===== config.mk =====
export PLATFORM = asap7
export DESIGN_NAME = uart_rx_ctrl_flat
export DESIGN_NICKNAME = d
export VERILOG_FILES = /design/src/rtl/uart_pkg.sv /design/src/rtl/uart_rx_ctrl_if.sv /design/src/rtl/uart_rx_fifo.sv /design/src/rtl/uart_rx_ctrl.sv /design/src/flat_wrapper.sv
export SDC_FILE = /design/constraint.sdc
export NUM_CORES = 1
export LEC_CHECK = 0
export BUFFER_PORTS_ARGS = -buffer_cell BUFx2_ASAP7_75t_R
export CAP_MARGIN = 0
export CORE_MARGIN = 2
export CORE_UTILIZATION = 40
export CORNER = BC
export CTS_CLUSTER_SIZE = 25
export DETAILED_ROUTE_END_ITERATION = 10
export SLEW_MARGIN = 20
export SYNTH_ARGS = -nofsm -noshare
export SYNTH_HDL_FRONTEND = slang
export SYNTH_SLANG_ARGS = --single-unit

===== constraint.sdc =====
# times in ps, capacitances in fF
create_clock -name PCLK -period 250 [get_ports PCLK]
set_input_delay 25 -clock PCLK [delete_from_list [all_inputs] [get_ports PCLK]]
set_output_delay 25 -clock PCLK [all_outputs]
set_load 1 [all_outputs]

===== src/rtl/uart_pkg.sv =====
// Shared UART register map and field positions.
// Used by the RX controller here and by the TX controller. Holds the byte
// offsets of the APB registers, the register-select enum derived from
// PADDR[3:2], CTRL/STATUS bit positions, and the data-bits legal range.
package uart_pkg;

  // Byte offsets of the word-aligned APB registers.
  localparam logic [3:0] ADDR_CTRL    = 4'h0;
  localparam logic [3:0] ADDR_STATUS  = 4'h4;
  localparam logic [3:0] ADDR_DATA    = 4'h8;
  localparam logic [3:0] ADDR_TIMEOUT = 4'hC;

  // Register select, taken from PADDR[3:2].
  typedef enum logic [1:0] {
    REG_CTRL    = 2'd0,
    REG_STATUS  = 2'd1,
    REG_DATA    = 2'd2,
    REG_TIMEOUT = 2'd3
  } reg_sel_e;

  // CTRL field positions.
  localparam int CTRL_RXEN     = 0;
  localparam int CTRL_DBITS_LO = 1;
  localparam int CTRL_DBITS_HI = 4;
  localparam int CTRL_PARITY   = 5;
  localparam int CTRL_STOP2    = 6;
  localparam int CTRL_IE_RX    = 7;
  localparam int CTRL_IE_ERR   = 8;
  localparam int CTRL_FLUSH    = 9;
  localparam int CTRL_WM_LO    = 12;
  localparam int CTRL_WM_HI    = 15;

  // STATUS field positions.
  localparam int STAT_EMPTY     = 0;
  localparam int STAT_FULL      = 1;
  localparam int STAT_OVERRUN   = 2;
  localparam int STAT_FRAME_ERR = 3;
  localparam int STAT_TIMEOUT   = 4;
  localparam int STAT_LEVEL_LO  = 8;
  localparam int STAT_LEVEL_HI  = 14;

  // Legal data-bits range for a frame.
  localparam logic [3:0] DATA_BITS_MIN = 4'd5;
  localparam logic [3:0] DATA_BITS_MAX = 4'd8;

  // Force a requested data-bits value into the legal range.
  function automatic logic [3:0] clamp_data_bits(input logic [3:0] req);
    logic [3:0] res;
    res = req;
    if (req < DATA_BITS_MIN) res = DATA_BITS_MIN;
    else if (req > DATA_BITS_MAX) res = DATA_BITS_MAX;
    return res;
  endfunction

endpackage


===== src/rtl/uart_rx_ctrl_if.sv =====
// APB slave bus bundle for the UART receive controller.
// Signals: PSEL, PENABLE, PWRITE, PADDR[3:0], PWDATA[31:0] (master -> slave);
//          PRDATA[31:0], PREADY, PSLVERR (slave -> master).
// Handshake: an access completes on the rising edge where PSEL & PENABLE are
// both high; PREADY is held at 1 so every access phase is exactly one cycle.
interface uart_rx_ctrl_if;
  logic        PSEL;
  logic        PENABLE;
  logic        PWRITE;
  logic [3:0]  PADDR;
  logic [31:0] PWDATA;
  logic [31:0] PRDATA;
  logic        PREADY;
  logic        PSLVERR;

  modport master (
    output PSEL, PENABLE, PWRITE, PADDR, PWDATA,
    input  PRDATA, PREADY, PSLVERR
  );

  modport slave (
    input  PSEL, PENABLE, PWRITE, PADDR, PWDATA,
    output PRDATA, PREADY, PSLVERR
  );
endinterface


===== src/rtl/uart_rx_fifo.sv =====
// Synchronous receive FIFO.
// Ports: clk, rst_n (sync, active-low), push/din, pop/dout (head shown
// combinationally), flush (empties the FIFO, beats push/pop), full, empty,
// level (0..DEPTH).
// Pointers carry one extra wrap bit so full and empty are distinguishable.
// A push while full is accepted only when a pop happens in the same cycle.
module uart_rx_fifo #(
  parameter int DEPTH = 16,
  parameter int WIDTH = 8
) (
  input  logic                       clk,
  input  logic                       rst_n,
  input  logic                       push,
  input  logic                       pop,
  input  logic                       flush,
  input  logic [WIDTH-1:0]           din,
  output logic [WIDTH-1:0]           dout,
  output logic                       full,
  output logic                       empty,
  output logic [$clog2(DEPTH):0]     level
);
  localparam int AW = $clog2(DEPTH);

  logic [WIDTH-1:0] mem [DEPTH];
  logic [AW:0]      wr_ptr;
  logic [AW:0]      rd_ptr;
  logic             do_push;
  logic             do_pop;

  assign empty   = (wr_ptr == rd_ptr);
  assign full    = (wr_ptr[AW] != rd_ptr[AW]) && (wr_ptr[AW-1:0] == rd_ptr[AW-1:0]);
  assign level   = wr_ptr - rd_ptr;
  assign dout    = mem[rd_ptr[AW-1:0]];
  assign do_pop  = pop & ~empty;
  assign do_push = push & (~full | do_pop);

  always_ff @(posedge clk) begin
    if (!rst_n) begin
      wr_ptr <= '0;
      rd_ptr <= '0;
    end else if (flush) begin
      wr_ptr <= '0;
      rd_ptr <= '0;
    end else begin
      if (do_push) wr_ptr <= wr_ptr + 1'b1;
      if (do_pop)  rd_ptr <= rd_ptr + 1'b1;
    end
  end

  // Storage needs no reset; only the pointers define valid contents.
  always_ff @(posedge clk) begin
    if (rst_n && !flush && do_push) mem[wr_ptr[AW-1:0]] <= din;
  end

endmodule


===== src/rtl/uart_rx_ctrl.sv =====
// APB-side receive controller for one UART instance.
// Ports: PCLK, PRESETn (sync, active-low), apb (APB slave bundle),
//   baud_tick (one strobe per bit time), rx_done/rx_data (completed
//   character), error_rx_detect (frame/parity/stop error strobe);
//   RXen, number_data_receive, parity_bit_mode, stop_bit_twice (frame format
//   to rx_fsm), data_is_avail (FIFO can take a character), irq (level irq).
// Registers: CTRL 0x0, STATUS 0x4, DATA 0x8 (read pops), TIMEOUT 0xC.
module uart_rx_ctrl
  import uart_pkg::*;
#(
  parameter int DEPTH = 16,
  parameter int TO_W  = 8
) (
  input  logic             PCLK,
  input  logic             PRESETn,
  uart_rx_ctrl_if.slave    apb,
  input  logic             baud_tick,
  input  logic             rx_done,
  input  logic [7:0]       rx_data,
  input  logic             error_rx_detect,
  output logic             RXen,
  output logic [3:0]       number_data_receive,
  output logic             parity_bit_mode,
  output logic             stop_bit_twice,
  output logic             data_is_avail,
  output logic             irq
);
  localparam int AW = $clog2(DEPTH);

  // Configuration registers.
  logic            rxen;
  logic [3:0]      data_bits;
  logic            parity;
  logic            stop2;
  logic            ie_rx;
  logic            ie_err;
  logic [3:0]      watermark;
  logic [TO_W-1:0] to_thr;

  // Sticky status and timeout state.
  logic            overrun;
  logic            frame_err;
  logic            timeout;
  logic [TO_W-1:0] to_cnt;

  // FIFO connections.
  logic [7:0]      fifo_dout;
  logic            fifo_full;
  logic            fifo_empty;
  logic [AW:0]     fifo_level;

  // APB decode.
  reg_sel_e        reg_sel;
  logic            acc;
  logic            addr_ok;
  logic            wr_en;
  logic            rd_en;
  logic            wr_ctrl;
  logic            wr_status;
  logic            wr_to;
  logic            flush;
  logic            pop;
  logic            push;
  logic            ovr_set;
  logic            to_inc;
  logic            to_set;
  logic [31:0]     rdata;
  logic            irq_next;
  logic [7:0]      level8;
  logic [3:0]      wm_eff;
  logic            unused_bits;

  assign reg_sel   = reg_sel_e'(apb.PADDR[3:2]);
  assign acc       = apb.PSEL & apb.PENABLE;
  assign addr_ok   = (apb.PADDR[1:0] == 2'b00);
  assign wr_en     = acc & apb.PWRITE & addr_ok;
  assign rd_en     = acc & ~apb.PWRITE & addr_ok;
  assign wr_ctrl   = wr_en & (reg_sel == REG_CTRL);
  assign wr_status = wr_en & (reg_sel == REG_STATUS);
  assign wr_to     = wr_en & (reg_sel == REG_TIMEOUT);
  assign flush     = wr_ctrl & apb.PWDATA[CTRL_FLUSH];
  assign pop       = rd_en & (reg_sel == REG_DATA) & ~fifo_empty;

  // A full FIFO still accepts a character when the head leaves in the same
  // cycle; a flush discards any character arriving with it.
  assign push    = rx_done & ~flush & (~fifo_full | pop);
  assign ovr_set = rx_done & fifo_full & ~pop & ~flush;

  // Counter advances only below the threshold, so it saturates there and
  // the timeout bit is set exactly once per idle period.
  assign to_inc = baud_tick & ~fifo_empty & (to_cnt < to_thr);
  assign to_set = to_inc & ((to_cnt + TO_W'(1)) == to_thr);

  uart_rx_fifo #(
    .DEPTH (DEPTH),
    .WIDTH (8)
  ) u_fifo (
    .clk   (PCLK),
    .rst_n (PRESETn),
    .push  (push),
    .pop   (pop),
    .flush (flush),
    .din   (rx_data),
    .dout  (fifo_dout),
    .full  (fifo_full),
    .empty (fifo_empty),
    .level (fifo_level)
  );

  always_ff @(posedge PCLK) begin
    if (!PRESETn) begin
      rxen      <= 1'b0;
      data_bits <= DATA_BITS_MAX;
      parity    <= 1'b0;
      stop2     <= 1'b0;
      ie_rx     <= 1'b0;
      ie_err    <= 1'b0;
      watermark <= '0;
      to_thr    <= '0;
      overrun   <= 1'b0;
      frame_err <= 1'b0;
      timeout   <= 1'b0;
      to_cnt    <= '0;
      irq       <= 1'b0;
    end else begin
      if (wr_ctrl) begin
        rxen      <= apb.PWDATA[CTRL_RXEN];
        ie_rx     <= apb.PWDATA[CTRL_IE_RX];
        ie_err    <= apb.PWDATA[CTRL_IE_ERR];
        watermark <= apb.PWDATA[CTRL_WM_HI:CTRL_WM_LO];
        // Frame format is frozen while the receiver is enabled.
        if (!rxen) begin
          data_bits <= clamp_data_bits(apb.PWDATA[CTRL_DBITS_HI:CTRL_DBITS_LO]);
          parity    <= apb.PWDATA[CTRL_PARITY];
          stop2     <= apb.PWDATA[CTRL_STOP2];
        end
      end
      if (wr_to) to_thr <= apb.PWDATA[TO_W-1:0];

      // Sticky bits: a new event in the clearing cycle wins over the W1C.
      overrun   <= ovr_set | (overrun & ~(wr_status & apb.PWDATA[STAT_OVERRUN]));
      frame_err <= error_rx_detect |
                   (frame_err & ~(wr_status & apb.PWDATA[STAT_FRAME_ERR]));
      timeout   <= to_set | (timeout & ~(wr_status & apb.PWDATA[STAT_TIMEOUT]));

      if (push || pop || flush) to_cnt <= '0;
      else if (to_inc)          to_cnt <= to_cnt + TO_W'(1);

      irq <= irq_next;
    end
  end

  // Watermark 0 behaves as 1 so an enabled rx interrupt always means data.
  assign level8 = 8'(fifo_level);
  assign wm_eff = (watermark == 4'd0) ? 4'd1 : watermark;

  always_comb begin
    irq_next = 1'b0;
    if (ie_rx && ((level8 >= {4'b0, wm_eff}) || timeout)) irq_next = 1'b1;
    if (ie_err && (overrun || frame_err)) irq_next = 1'b1;
  end

  always_comb begin
    rdata = '0;
    case (reg_sel)
      REG_CTRL: begin
        rdata[CTRL_RXEN]                   = rxen;
        rdata[CTRL_DBITS_HI:CTRL_DBITS_LO] = data_bits;
        rdata[CTRL_PARITY]                 = parity;
        rdata[CTRL_STOP2]                  = stop2;
        rdata[CTRL_IE_RX]                  = ie_rx;
        rdata[CTRL_IE_ERR]                 = ie_err;
        rdata[CTRL_WM_HI:CTRL_WM_LO]       = watermark;
      end
      REG_STATUS: begin
        rdata[STAT_EMPTY]                    = fifo_empty;
        rdata[STAT_FULL]                     = fifo_full;
        rdata[STAT_OVERRUN]                  = overrun;
        rdata[STAT_FRAME_ERR]                = frame_err;
        rdata[STAT_TIMEOUT]                  = timeout;
        rdata[STAT_LEVEL_HI:STAT_LEVEL_LO]   = 7'(fifo_level);
      end
      REG_DATA: begin
        if (!fifo_empty) rdata[7:0] = fifo_dout;
      end
      REG_TIMEOUT: begin
        rdata[TO_W-1:0] = to_thr;
      end
      default: rdata = '0;
    endcase
  end

  assign apb.PRDATA  = (PRESETn && rd_en) ? rdata : 32'h0;
  assign apb.PREADY  = 1'b1;
  assign apb.PSLVERR = PRESETn & acc & ~addr_ok;

  assign RXen                = rxen;
  assign number_data_receive = data_bits;
  assign parity_bit_mode     = parity;
  assign stop_bit_twice      = stop2;
  assign data_is_avail       = rxen & ~fifo_full;

  assign unused_bits = ^apb.PWDATA[31:16];

endmodule


===== src/flat_wrapper.sv =====
// flat-port wrapper written by rule: the top's interface ports become plain ports
module uart_rx_ctrl_flat import uart_pkg::*;
#(
  parameter int DEPTH = 16,
  parameter int TO_W  = 8
)
  (PCLK, PRESETn, baud_tick, rx_done, rx_data, error_rx_detect, RXen, number_data_receive, parity_bit_mode, stop_bit_twice, data_is_avail, irq, apb_PSEL, apb_PENABLE, apb_PWRITE, apb_PADDR, apb_PWDATA, apb_PRDATA, apb_PREADY, apb_PSLVERR);
  uart_rx_ctrl_if apb_i ();
  input  logic PCLK;
  input  logic PRESETn;
  input  logic baud_tick;
  input  logic rx_done;
  input  logic [7:0] rx_data;
  input  logic error_rx_detect;
  output logic RXen;
  output logic [3:0] number_data_receive;
  output logic parity_bit_mode;
  output logic stop_bit_twice;
  output logic data_is_avail;
  output logic irq;
  input wire logic [$bits(apb_i.PSEL)-1:0] apb_PSEL;
  input wire logic [$bits(apb_i.PENABLE)-1:0] apb_PENABLE;
  input wire logic [$bits(apb_i.PWRITE)-1:0] apb_PWRITE;
  input wire logic [$bits(apb_i.PADDR)-1:0] apb_PADDR;
  input wire logic [$bits(apb_i.PWDATA)-1:0] apb_PWDATA;
  output wire logic [$bits(apb_i.PRDATA)-1:0] apb_PRDATA;
  output wire logic [$bits(apb_i.PREADY)-1:0] apb_PREADY;
  output wire logic [$bits(apb_i.PSLVERR)-1:0] apb_PSLVERR;
  assign apb_i.PSEL = apb_PSEL;
  assign apb_i.PENABLE = apb_PENABLE;
  assign apb_i.PWRITE = apb_PWRITE;
  assign apb_i.PADDR = apb_PADDR;
  assign apb_i.PWDATA = apb_PWDATA;
  assign apb_PRDATA = apb_i.PRDATA;
  assign apb_PREADY = apb_i.PREADY;
  assign apb_PSLVERR = apb_i.PSLVERR;
  uart_rx_ctrl #(.DEPTH(DEPTH), .TO_W(TO_W)) u_core (.PCLK(PCLK), .PRESETn(PRESETn), .apb(apb_i), .baud_tick(baud_tick), .rx_done(rx_done), .rx_data(rx_data), .error_rx_detect(error_rx_detect), .RXen(RXen), .number_data_receive(number_data_receive), .parity_bit_mode(parity_bit_mode), .stop_bit_twice(stop_bit_twice), .data_is_avail(data_is_avail), .irq(irq));
endmodule

== After elaboration in Yosys (flattened, before gate mapping) ==
Memory sizes are Yosys's and may differ from the RTL's. A register that Yosys moved wholly into a read port is not among the register bits.
Index checks and enable logic that the tools add are counted.

* Memories: 1
* Input port bits: 52
* Register bits after elaboration: 43
* Output and inout bits: 43
* Bits in writable memories: 128

* Eq/ne operators: 7
* Bitwise operators: 46
* Reduce and logical (&&, ||, !) cells: 17
* $add $sub $neg: 4
* Mux-type cells: 17
* Order comparisons: 4

{| class="wikitable"
|+ Memory list
! memory !! words !! width !! rd ports !! clocked after Yosys merged registers in !! wr ports !! RTL line !! text
|-
| u_core.u_fifo.mem || 16 || 8 || 1 || 1 || 1 || uart_rx_fifo.sv:24 || <nowiki>logic [WIDTH-1:0] mem [DEPTH];</nowiki>
|}

{| class="wikitable"
|+ Operators with widths
! operator !! count
|-
| $and 1x1->1 || 30
|-
| $mux 4 || 5
|-
| $pmux 5 s4 || 1
|-
| $mux 16 || 1
|-
| $not 1->1 || 11
|-
| $add 5x1->5 const B || 2
|-
| $pmux 3 s3 || 1
|-
| $add 8x1->8 const B || 1
|-
| $eq 8x8->1 || 1
|-
| $lt 8x8->1 || 1
|-
| $mux 8 || 1
|-
| $logic_and 1x1->1 || 6
|-
| $pmux 3 s2 || 1
|-
| $eq 5x5->1 || 1
|-
| $ge 5x4->1 || 1
|-
| $mux 1 || 5
|-
| $or 1x1->1 || 5
|-
| $sub 5x5->5 || 1
|-
| $eq 2x2->1 const B || 2
|-
| $eq 4x4->1 || 1
|-
| $gt 4x4->1 const B || 1
|-
| $logic_not 2->1 || 2
|-
| $logic_not 4->1 || 1
|-
| $logic_or 1x1->1 || 4
|-
| other kinds (8) || 9
|}

== Longest topological paths before layout ==
Gate-level depths: netlist of run 1.

* Depth after elaboration: 12
* Mapped depth: 10
* Mapped depth without buffers: 9

== Cells and area by module ==
A second synthesis of run 1 with hierarchy kept.

* Cells, all modules: 1108
* Area total of the unflattened synthesis: 136.236 um2

{| class="wikitable"
|+ By module, submodules not included
! module !! cells an instance !! area each (um2) !! seq. area each (um2) !! times used
|-
| uart_rx_fifo || 802 || 100.719 || 41.407 || 1
|-
| uart_rx_ctrl || 306 || 35.517 || 9.623 || 1
|}

== Least setup slack after synthesis of run 1 ==
Ideal clock, no wire load.

* Path type: reg-to-reg
* From: register u_core.u_fifo.wr_ptr[0]
* To: register u_core.irq
* Arrival: 245.9 ps
* Buffers on the path: 0
* Cell stages (with the launch flop): 10
* Period minus slack after synthesis: 256.0 ps
* Library setup time: 10.1 ps
* Path slack: -6.0 ps
* Cell sequence: DFFHQNx1 > INVx1 > OR2x2 > MAJx2 > MAJx2 > FAx1 > OAI21x1 > OR3x1 > AO21x1 > OA211x2

* Cells in the longest elaborated chain, start to end: 6

{| class="wikitable"
|+ RTL lines
! item !! RTL line !! text
|-
| from (decl) || uart_rx_fifo.sv:25 || <nowiki>logic [AW:0] wr_ptr;</nowiki>
|-
| from (signal assigned) || uart_rx_fifo.sv:45 || <nowiki>if (do_push) wr_ptr <= wr_ptr + 1'b1;</nowiki>
|-
| $sub 5x5->5 || uart_rx_fifo.sv:32 || <nowiki>assign level = wr_ptr - rd_ptr;</nowiki>
|-
| $ge 5x4->1 || uart_rx_ctrl.sv:159 || <nowiki>if (ie_rx && ((level8 >= {4'b0, wm_eff}) || timeout)) irq_next = 1'b1;</nowiki>
|-
| $logic_or 1x1->1 || uart_rx_ctrl.sv:159 ||
|-
| $logic_and 1x1->1 || uart_rx_ctrl.sv:159 ||
|-
| $mux 1 || uart_rx_ctrl.sv:159 ||
|-
| $mux 1 || uart_rx_ctrl.sv:160 || <nowiki>if (ie_err && (overrun || frame_err)) irq_next = 1'b1;</nowiki>
|-
| to (signal assigned) || uart_rx_ctrl.sv:149 || <nowiki>irq <= irq_next;</nowiki>
|-
| to (decl) || uart_rx_ctrl.sv:26 || <nowiki>output logic irq</nowiki>
|}

No other way between the ends.
A chain may end at the register's enable or synchronous reset.

==> results of run 1 <==
==> where the power goes <==
group	total (mW)	switching, mW	internal, mW	leakage [nW]
Combinational	0.387	0.167	0.221	81.4
Sequential	1.25	0.0590	1.19	24.9
Clock	1.05	0.430	0.621	5.66
==> path summary, 6_finish.rpt <==
kind	startpoint	endpoint	slack [ps]	depth (start not counted)
worst min-delay path	apb_PWDATA[8]	u_core.ie_err	4	4
worst min register to register	u_core.u_fifo.mem[10][0]	u_core.u_fifo.mem[10][0]	35	1
worst max register to register	u_core.u_fifo.wr_ptr[0]	u_core.irq	8	10
worst max-delay path	register	apb_PRDATA[1]	-51	9
==> placed cells by master, fill, tap and decap left out, types with 4 or more instances in the layout <==
master,synthesis,final
DFFHQNx1,175,174
NOR2x1,56,56
BUFx2,79,94
AND2x2,14,14
OA21x2,65,65
BUFx10,0,16
AND3x1,45,45
OA211x2,88,88
MAJx2,4,4
AOI211x1,5,5
OR3x1,44,44
NAND2x1,163,163
INVx1,105,104
AO21x1,81,81
OAI22x1,6,6
BUFx12f,3,5
OAI21x1,33,33
AND4x1,25,25
AND5x1,4,4
BUFx3,14,49
OR2x2,10,10
BUFx6f,12,19
XNOR2x2,18,18
BUFx12,0,4
AOI21x1,8,8
OR4x1,5,5
TIELOx1,1,16
==> through the flow <==
stage               setup WS (ps)  cell area [um^2]  hold slack [ps]
global route                -59.4               154             1.57
detailed placement           4.14               143             35.0
CTS                         -49.7               153             1.83
global placement             2.97               143             34.8
floorplan                   -4.91               138             30.6
finish                      -50.7               154             4.11
==> metal layers <==
layer | GRT usage, % | wire length, um | vias to the layer above
M1 | - | - | 3847
M2 | 17.8 | 1340 | 5281
M3 | 13.7 | 1410 | 408
M4 | 1.91 | 232 | 42
M5 | 1.33 | 48 | 0
M6 | 0 | 0 | 0
M7 | 0 | 0 | -
==> timing repair <==
| action | 4_1_cts | 5_1_grt |
|---|---|---|
| setup buffers | 8 | 0 |
| pin swaps | 6 | 4 |
| hold buffers | 39 | 0 |
| hold endpoints to repair | 71 | 0 |
| cloned | 0 | 2 |
| gates resized for setup | 14 | 4 |
| endpoints found under the setup margin | 12 | 16 |
==> Yosys cell counts (3+ instances only) <==
master    count  area share, %
DFFHQNx1    175             37
NAND2x1     163             10
INVx1       105            3.3
OA211x2      88            7.5
AO21x1       81            5.2
BUFx2        79            4.2
OA21x2       65            4.8
NOR2x1       56            3.6
AND3x1       45            2.9
OR3x1        44            2.8
OAI21x1      33            2.8
AND4x1       25            1.9
XNOR2x2      18            2.1
AND2x2       14           0.89
BUFx3        14           0.89
BUFx6f       12            1.3
OR2x2        10           0.64
AOI21x1       8           0.68
OAI22x1       6           0.64
AOI211x1      5           0.64
OR4x1         5           0.37
AND5x1        4           0.34
MAJx2         4           0.38
AO32x1        3           0.25
BUFx12f       3           0.57
OA31x2        3           0.48
OR4x2         3           0.25
XOR2x2        3           0.35
==> worst max-delay path: cells and delay by family (launching register included) <==
kind | cells | cell delay, ps
AOI/OAI and AO/OA | 3 | 62
and+or+nand+nor | 3 | 45
DFF | 1 | 46
buffers and inverters | 3 | 49
==> sequential cells by signal (all words and copies together) (netlist names), named ones only <==
signal	count
u_core.overrun	1
u_core.stop_bit_twice	1
u_core.irq	1
u_core.ie_err	1
u_core.u_fifo.mem	128
u_core.to_cnt	8
u_core.RXen	1
u_core.parity_bit_mode	1
u_core.ie_rx	1
u_core.number_data_receive	4
u_core.watermark	4
u_core.u_fifo.wr_ptr	5
u_core.timeout	1
u_core.frame_err	1
u_core.to_thr	8
u_core.u_fifo.rd_ptr	5
==> cells by family after synthesis <==
| group | count (synthesis) | share of synthesized area (%) |
|---|---|---|
| AO/OA/AOI/OAI | 299 | 23.9 |
| XOR/XNOR | 22 | 2.58 |
| adder cells (fa/ha/maj) | 6 | 0.680 |
| buffers and inverters | 218 | 10.7 |
| flip-flops | 175 | 37.2 |
| other | 2 | 0.0637 |
| AND/OR/NAND/NOR | 377 | 25.0 |
==> area by class of cell <==
cell class | count | area, um^2
Sequential cell | 175 | 51.0
Clock buffer | 25 | 5.32
Tap cell | 136 | 3.97
Inverter | 107 | 4.81
Clock inverter | 7 | 0.889
Timing Repair Buffer | 167 | 15.3
Fill cell | 1724 | 186
Multi-Input combinational cell | 704 | 71.5
Tie cell | 17 | 0.744
==> metrics.cfg, run 1 <==
[clock_network]
cts_max_level = 4
cts_sinks = 175
clk_pin_slew_ps = 15
clock_path_buffers = 2
tritoncts = built
clkLatencyLatePin_ps = 64
cts-root-buf = BUFx4
cts_buffers = 17

[logic_synthesis]
ys_warn_count = 1
syn-cell-area_um2 = 137
syn_inst = 1099
synth_seq_area_share_pct = 37.2
synth_top_flop_cell = DFFHQNx1
synth_seq_cells = 175
synth_cell_types = 47
syn_area_per_cell_um2 = 0.125
synthArstFlopShare_pct = 0

[sta]
slew_headroom_pct = 67.5
rsz0062_at_grt = true
finalSetupViolCount = 11
fin_crit_ps = 301
setup_ws_ps = -50.7
final-hold-violation-count = 0
finalSetupTns_ps = -476
skew_ps = 3.86
finalCritPeriodShare_pct = 120
worst_slew_pin_slew_ps = 104
max_freq_mhz = 3330
slew_viol_final = 0

[worst_hold_path]
hp-class = primary input to register

[routing]
route.vias.total = 9578
wl_per_cell_um = 2.26
drtPass1Iterations = 6
drt_iter0_drc = 177
vias_per_cell = 7.16
routed_wl_um = 3030
drtAntennaViolNets = 0
drcViolationCount = 0

[worst_setup_path]
cp_slowest_cell = DFFHQNx2
crit_type = register to output port
critical-path-max-stage-delay_ps = 46
endpoint_kind = output port
startpoint_type = register
cp_common_cell = OA21x2
critical_path_required_ps = 225
cp_max_fo = 13
critPathArrivalTime_ps = 276
crit_path_cell_trace = BUFx6f -> BUFx12f -> NAND2x1 -> OA211x2 -> OR3x1 -> AND3x1 -> OA21x2 -> OA21x2 -> BUFx3

[flow_run]
cap_viol_max_count = 0

[grt]
grt_max_degree = 27
grt_pass1_wl_um = 4660
grt_util_all_layers_pct = 7.14
grt.overflow.total = 0
grt_pass1_vias = 8490

[outcome]
status = finished, violations left
violations = negative setup slack

[cells_and_area]
fin_cells = 1338
nNetsFinal = 1243
drive_gt1_share_pct = 35.1
n_antenna_cell = 0
area_growth_pct = 11.9
post-route-util_pct = 45.3

[pwr]
p_leak_nw = 112
ir_worst_vdd_mv = 6.21
finalPower_mw = 2.69
pwr_density_cell_nw_per_um2 = 17500

[floorplanning]
dieArea_um2 = 507
io_pins = 95
row_count = 68
core-area_um2 = 339
initial_core_util_pct = 40.5
die_h_um = 22.5
die_w_um = 22.5

[placed_design]
hpwl_um = 2140
port_buffers = 59
dp_cells = 1258
place_congestion = 0.571

(Power assumes the default switching activity.)
==> inputs of run 2 (changes only) <==
--- a/config.mk
+++ b/config.mk
@@ -10,7 +10,7 @@
 export CORE_MARGIN = 2
 export CORE_UTILIZATION = 40
 export CORNER = BC
-export CTS_CLUSTER_SIZE = 25
+export CTS_CLUSTER_SIZE = 30
 export DETAILED_ROUTE_END_ITERATION = 10
 export SLEW_MARGIN = 20
 export SYNTH_ARGS = -nofsm -noshare
==> constraint.sdc (replaced) <==
# times in ps, capacitances in fF
create_clock -name PCLK -period 298 [get_ports PCLK]
set_input_delay 29.8 -clock PCLK [delete_from_list [all_inputs] [get_ports PCLK]]
set_output_delay 29.8 -clock PCLK [all_outputs]
set_load 1 [all_outputs]
==> run 2 against run 1 <==
The flow still finishes with violations (negative setup slack). Register-to-register slack gained 13 ps. Critical path depth grew 1. Total power shrank 20%. Count of clock-buffer cells in the layout shrank 4. Non-clock buffer count shrank 23. First-iteration DRC count grew 13%. Cell area shrank 1.1%. Worst hold slack lost 0.27 ps.
==> metrics.cfg, run 2 (synthesized netlist as in run 1, its figures left out) <==
[cells_and_area]
post-route-util_pct = 44.8  ; -0.52 points
final_common_cell = DFFHQNx1
final_cell_mix = DFFHQNx1 (174), NAND2x1 (160), INVx1 (102)
nNetsFinal = 1220  ; -1.9%
regArea_um2 = 51.0  ; unchanged
drive_gt1_share_pct = 34.5  ; -0.61 points
n_antenna_cell = 0  ; unchanged
fillers = 1666  ; -3.4%
largest_reg_flops = 128  ; unchanged
multi_input_area_um2 = 72.0  ; +0.69%
fin_cells = 1313  ; -1.9%
area_growth_pct = 10.6

[pwr]
ir_worst_vdd_mv = 4.51  ; -27%
finalPower_mw = 2.15  ; -20%
pwr_density_cell_nw_per_um2 = 14100  ; -19%
p_leak_nw = 111  ; -1.3%

[floorplanning]
io_pins = 95  ; unchanged
dieArea_um2 = 507  ; unchanged
row_count = 68  ; unchanged
core-area_um2 = 339  ; unchanged
initial_core_util_pct = 40.5  ; unchanged
die_h_um = 22.5  ; unchanged
die_w_um = 22.5  ; unchanged

[routing]
drtPass1Iterations = 4  ; -2
wl_per_cell_um = 2.42  ; +6.7%
routed_wl_um = 3170  ; +4.7%
route.vias.total = 9730  ; +1.6%
drt_iter0_drc = 200  ; +13%
drcViolationCount = 0  ; unchanged
vias_per_cell = 7.41  ; +3.5%
drtAntennaViolNets = 0  ; unchanged

[outcome]
violations = negative setup slack
status = finished, violations left

[clock_network]
tritoncts = built
cts_max_level = 4  ; unchanged
clock_path_buffers = 2  ; unchanged
clkLatencyLatePin_ps = 65  ; about the same
cts_sinks = 175  ; unchanged
cts_buffers = 17  ; unchanged
clk_pin_slew_ps = 13  ; -2 ps
cts-root-buf = BUFx4

[sta]
finalSetupViolCount = 9  ; -2
worst_slew_pin_slew_ps = 101  ; -2.85 ps
max_freq_mhz = 3230
slew_headroom_pct = 68.4  ; +0.89 points
final-hold-violation-count = 0  ; unchanged
fin_crit_ps = 309
slew_viol_final = 0  ; unchanged
rsz0062_at_grt = true
setup_ws_ps = -11.2  ; +39.6 ps
finalCritPeriodShare_pct = 104
finalSetupTns_ps = -77.2  ; +399 ps
skew_ps = 4.36  ; +0.497 ps

[grt]
grt_util_all_layers_pct = 7.49  ; +0.35 points
grt.busiest_layer = M2
grt_max_degree = 35  ; +30%
grt.overflow.total = 0  ; unchanged
groute.layer.m2.usage_pct = 18.4  ; +0.61 points
grt_pass1_vias = 8571  ; +0.95%
m4_usage_pct = 1.82  ; -0.084 points
use_m3_pct = 14.6  ; +0.92 points
grt_pass1_wl_um = 4770  ; +2.4%

[placed_design]
hpwl_um = 2110  ; -1.2%
port_buffers = 59  ; unchanged
place_congestion = 0.582  ; +2.0%
dp_cells = 1231  ; -2.1%

[worst_setup_path]
startpoint_type = register
cp_max_fo = 8  ; -5
critical_path_required_ps = 268  ; +43 ps
endpoint_kind = output port
crit_type = register to output port
critPathArrivalTime_ps = 279  ; +4 ps

[worst_hold_path]
hp-class = primary input to register

[flow_run]
cap_viol_max_count = 0  ; unchanged

-- run 2: changes by cell type in the layout (fill, tap and decap cells not counted), moves of 3 or more --
cell     before  now
NAND2x2       0    3
BUFx16f       0    3
BUFx3        49   41
BUFx12f       5    2
AND3x2        0    3
BUFx2        94   84
NAND2x1     163  160
INVx3         3    6
BUFx6f       19   10
AND3x1       45   41
-- run 2: path summary, 6_finish.rpt --
check	start	slack, ps	depth (start not counted)	endpoint
setup / recovery	register	-11	10	apb_PRDATA[5]
hold / removal	rx_data[3]	4	2	u_core.u_fifo.mem[13][3]
setup reg to reg	u_core.u_fifo.wr_ptr[1]	21	9	u_core.u_fifo.mem[9][0]
hold reg to reg	u_core.u_fifo.mem[9][4]	35	1	u_core.u_fifo.mem[9][4]
-- run 2: power breakdown --
part / total [mW] / switching [mW] / leakage (nW) / internal [mW]
logic: 0.324 / 0.141 / 81.0 / 0.182
clock network: 0.774 / 0.362 / 4.65 / 0.412
registers: 1.05 / 0.0491 / 24.9 / 1.00
total: 2.15 / 0.552 / 111 / 1.60
-- run 2: critical path, cell delays in order (launching register included) --
cell and delay [ps]:
DFFHQNx2 45, BUFx6f 18, BUFx12f 14, BUFx16f 16, NAND2x1 6, OA211x2 25, OR3x1 22, AND3x1 16
OA21x2 19, OA21x2 17, BUFx3 12
-- run 2: what timing repair did --
item | CTS | global route
gates cloned | 6 | 1
pin swaps | 50 | 13
setup endpoints to repair | 10 | 10
setup buffers | 9 | 3
endpoints found under the hold margin | 41 | 7
hold buffers | 32 | 2
resized for setup | 30 | 9
-- run 2: metal layers --
metal	share of wire, %	wire (um)	up-vias
M7	0	0	-
M6	0	0	0
M5	2.2	70	0
M4	7.8	247	58
M3	47	1490	468
M2	43	1360	5405
M1	-	-	3799
-- run 2: stage by stage --
stage | hold slack, ps | instance area, um^2 | setup slack, ps
after global routing | 0.860 | 152 | -19.2
final | 3.85 | 152 | -11.2
after CTS | 0.560 | 151 | -9.69
after detailed placement | 35.1 | 140 | 19.8
after global placement | 34.8 | 140 | 22.0
after floorplan | 34.1 | 138 | 42.0
-- run 2: area by class of cell --
type                    instances  area share, %
clock buffers                  21           2.73
multi-input cells             704           47.4
inverters                     107           3.22
well taps                     136           2.61
repair buffers                144           9.04
clock inverters                 9          0.874
flip-flops and latches        175           33.6
tie cells                      17          0.490
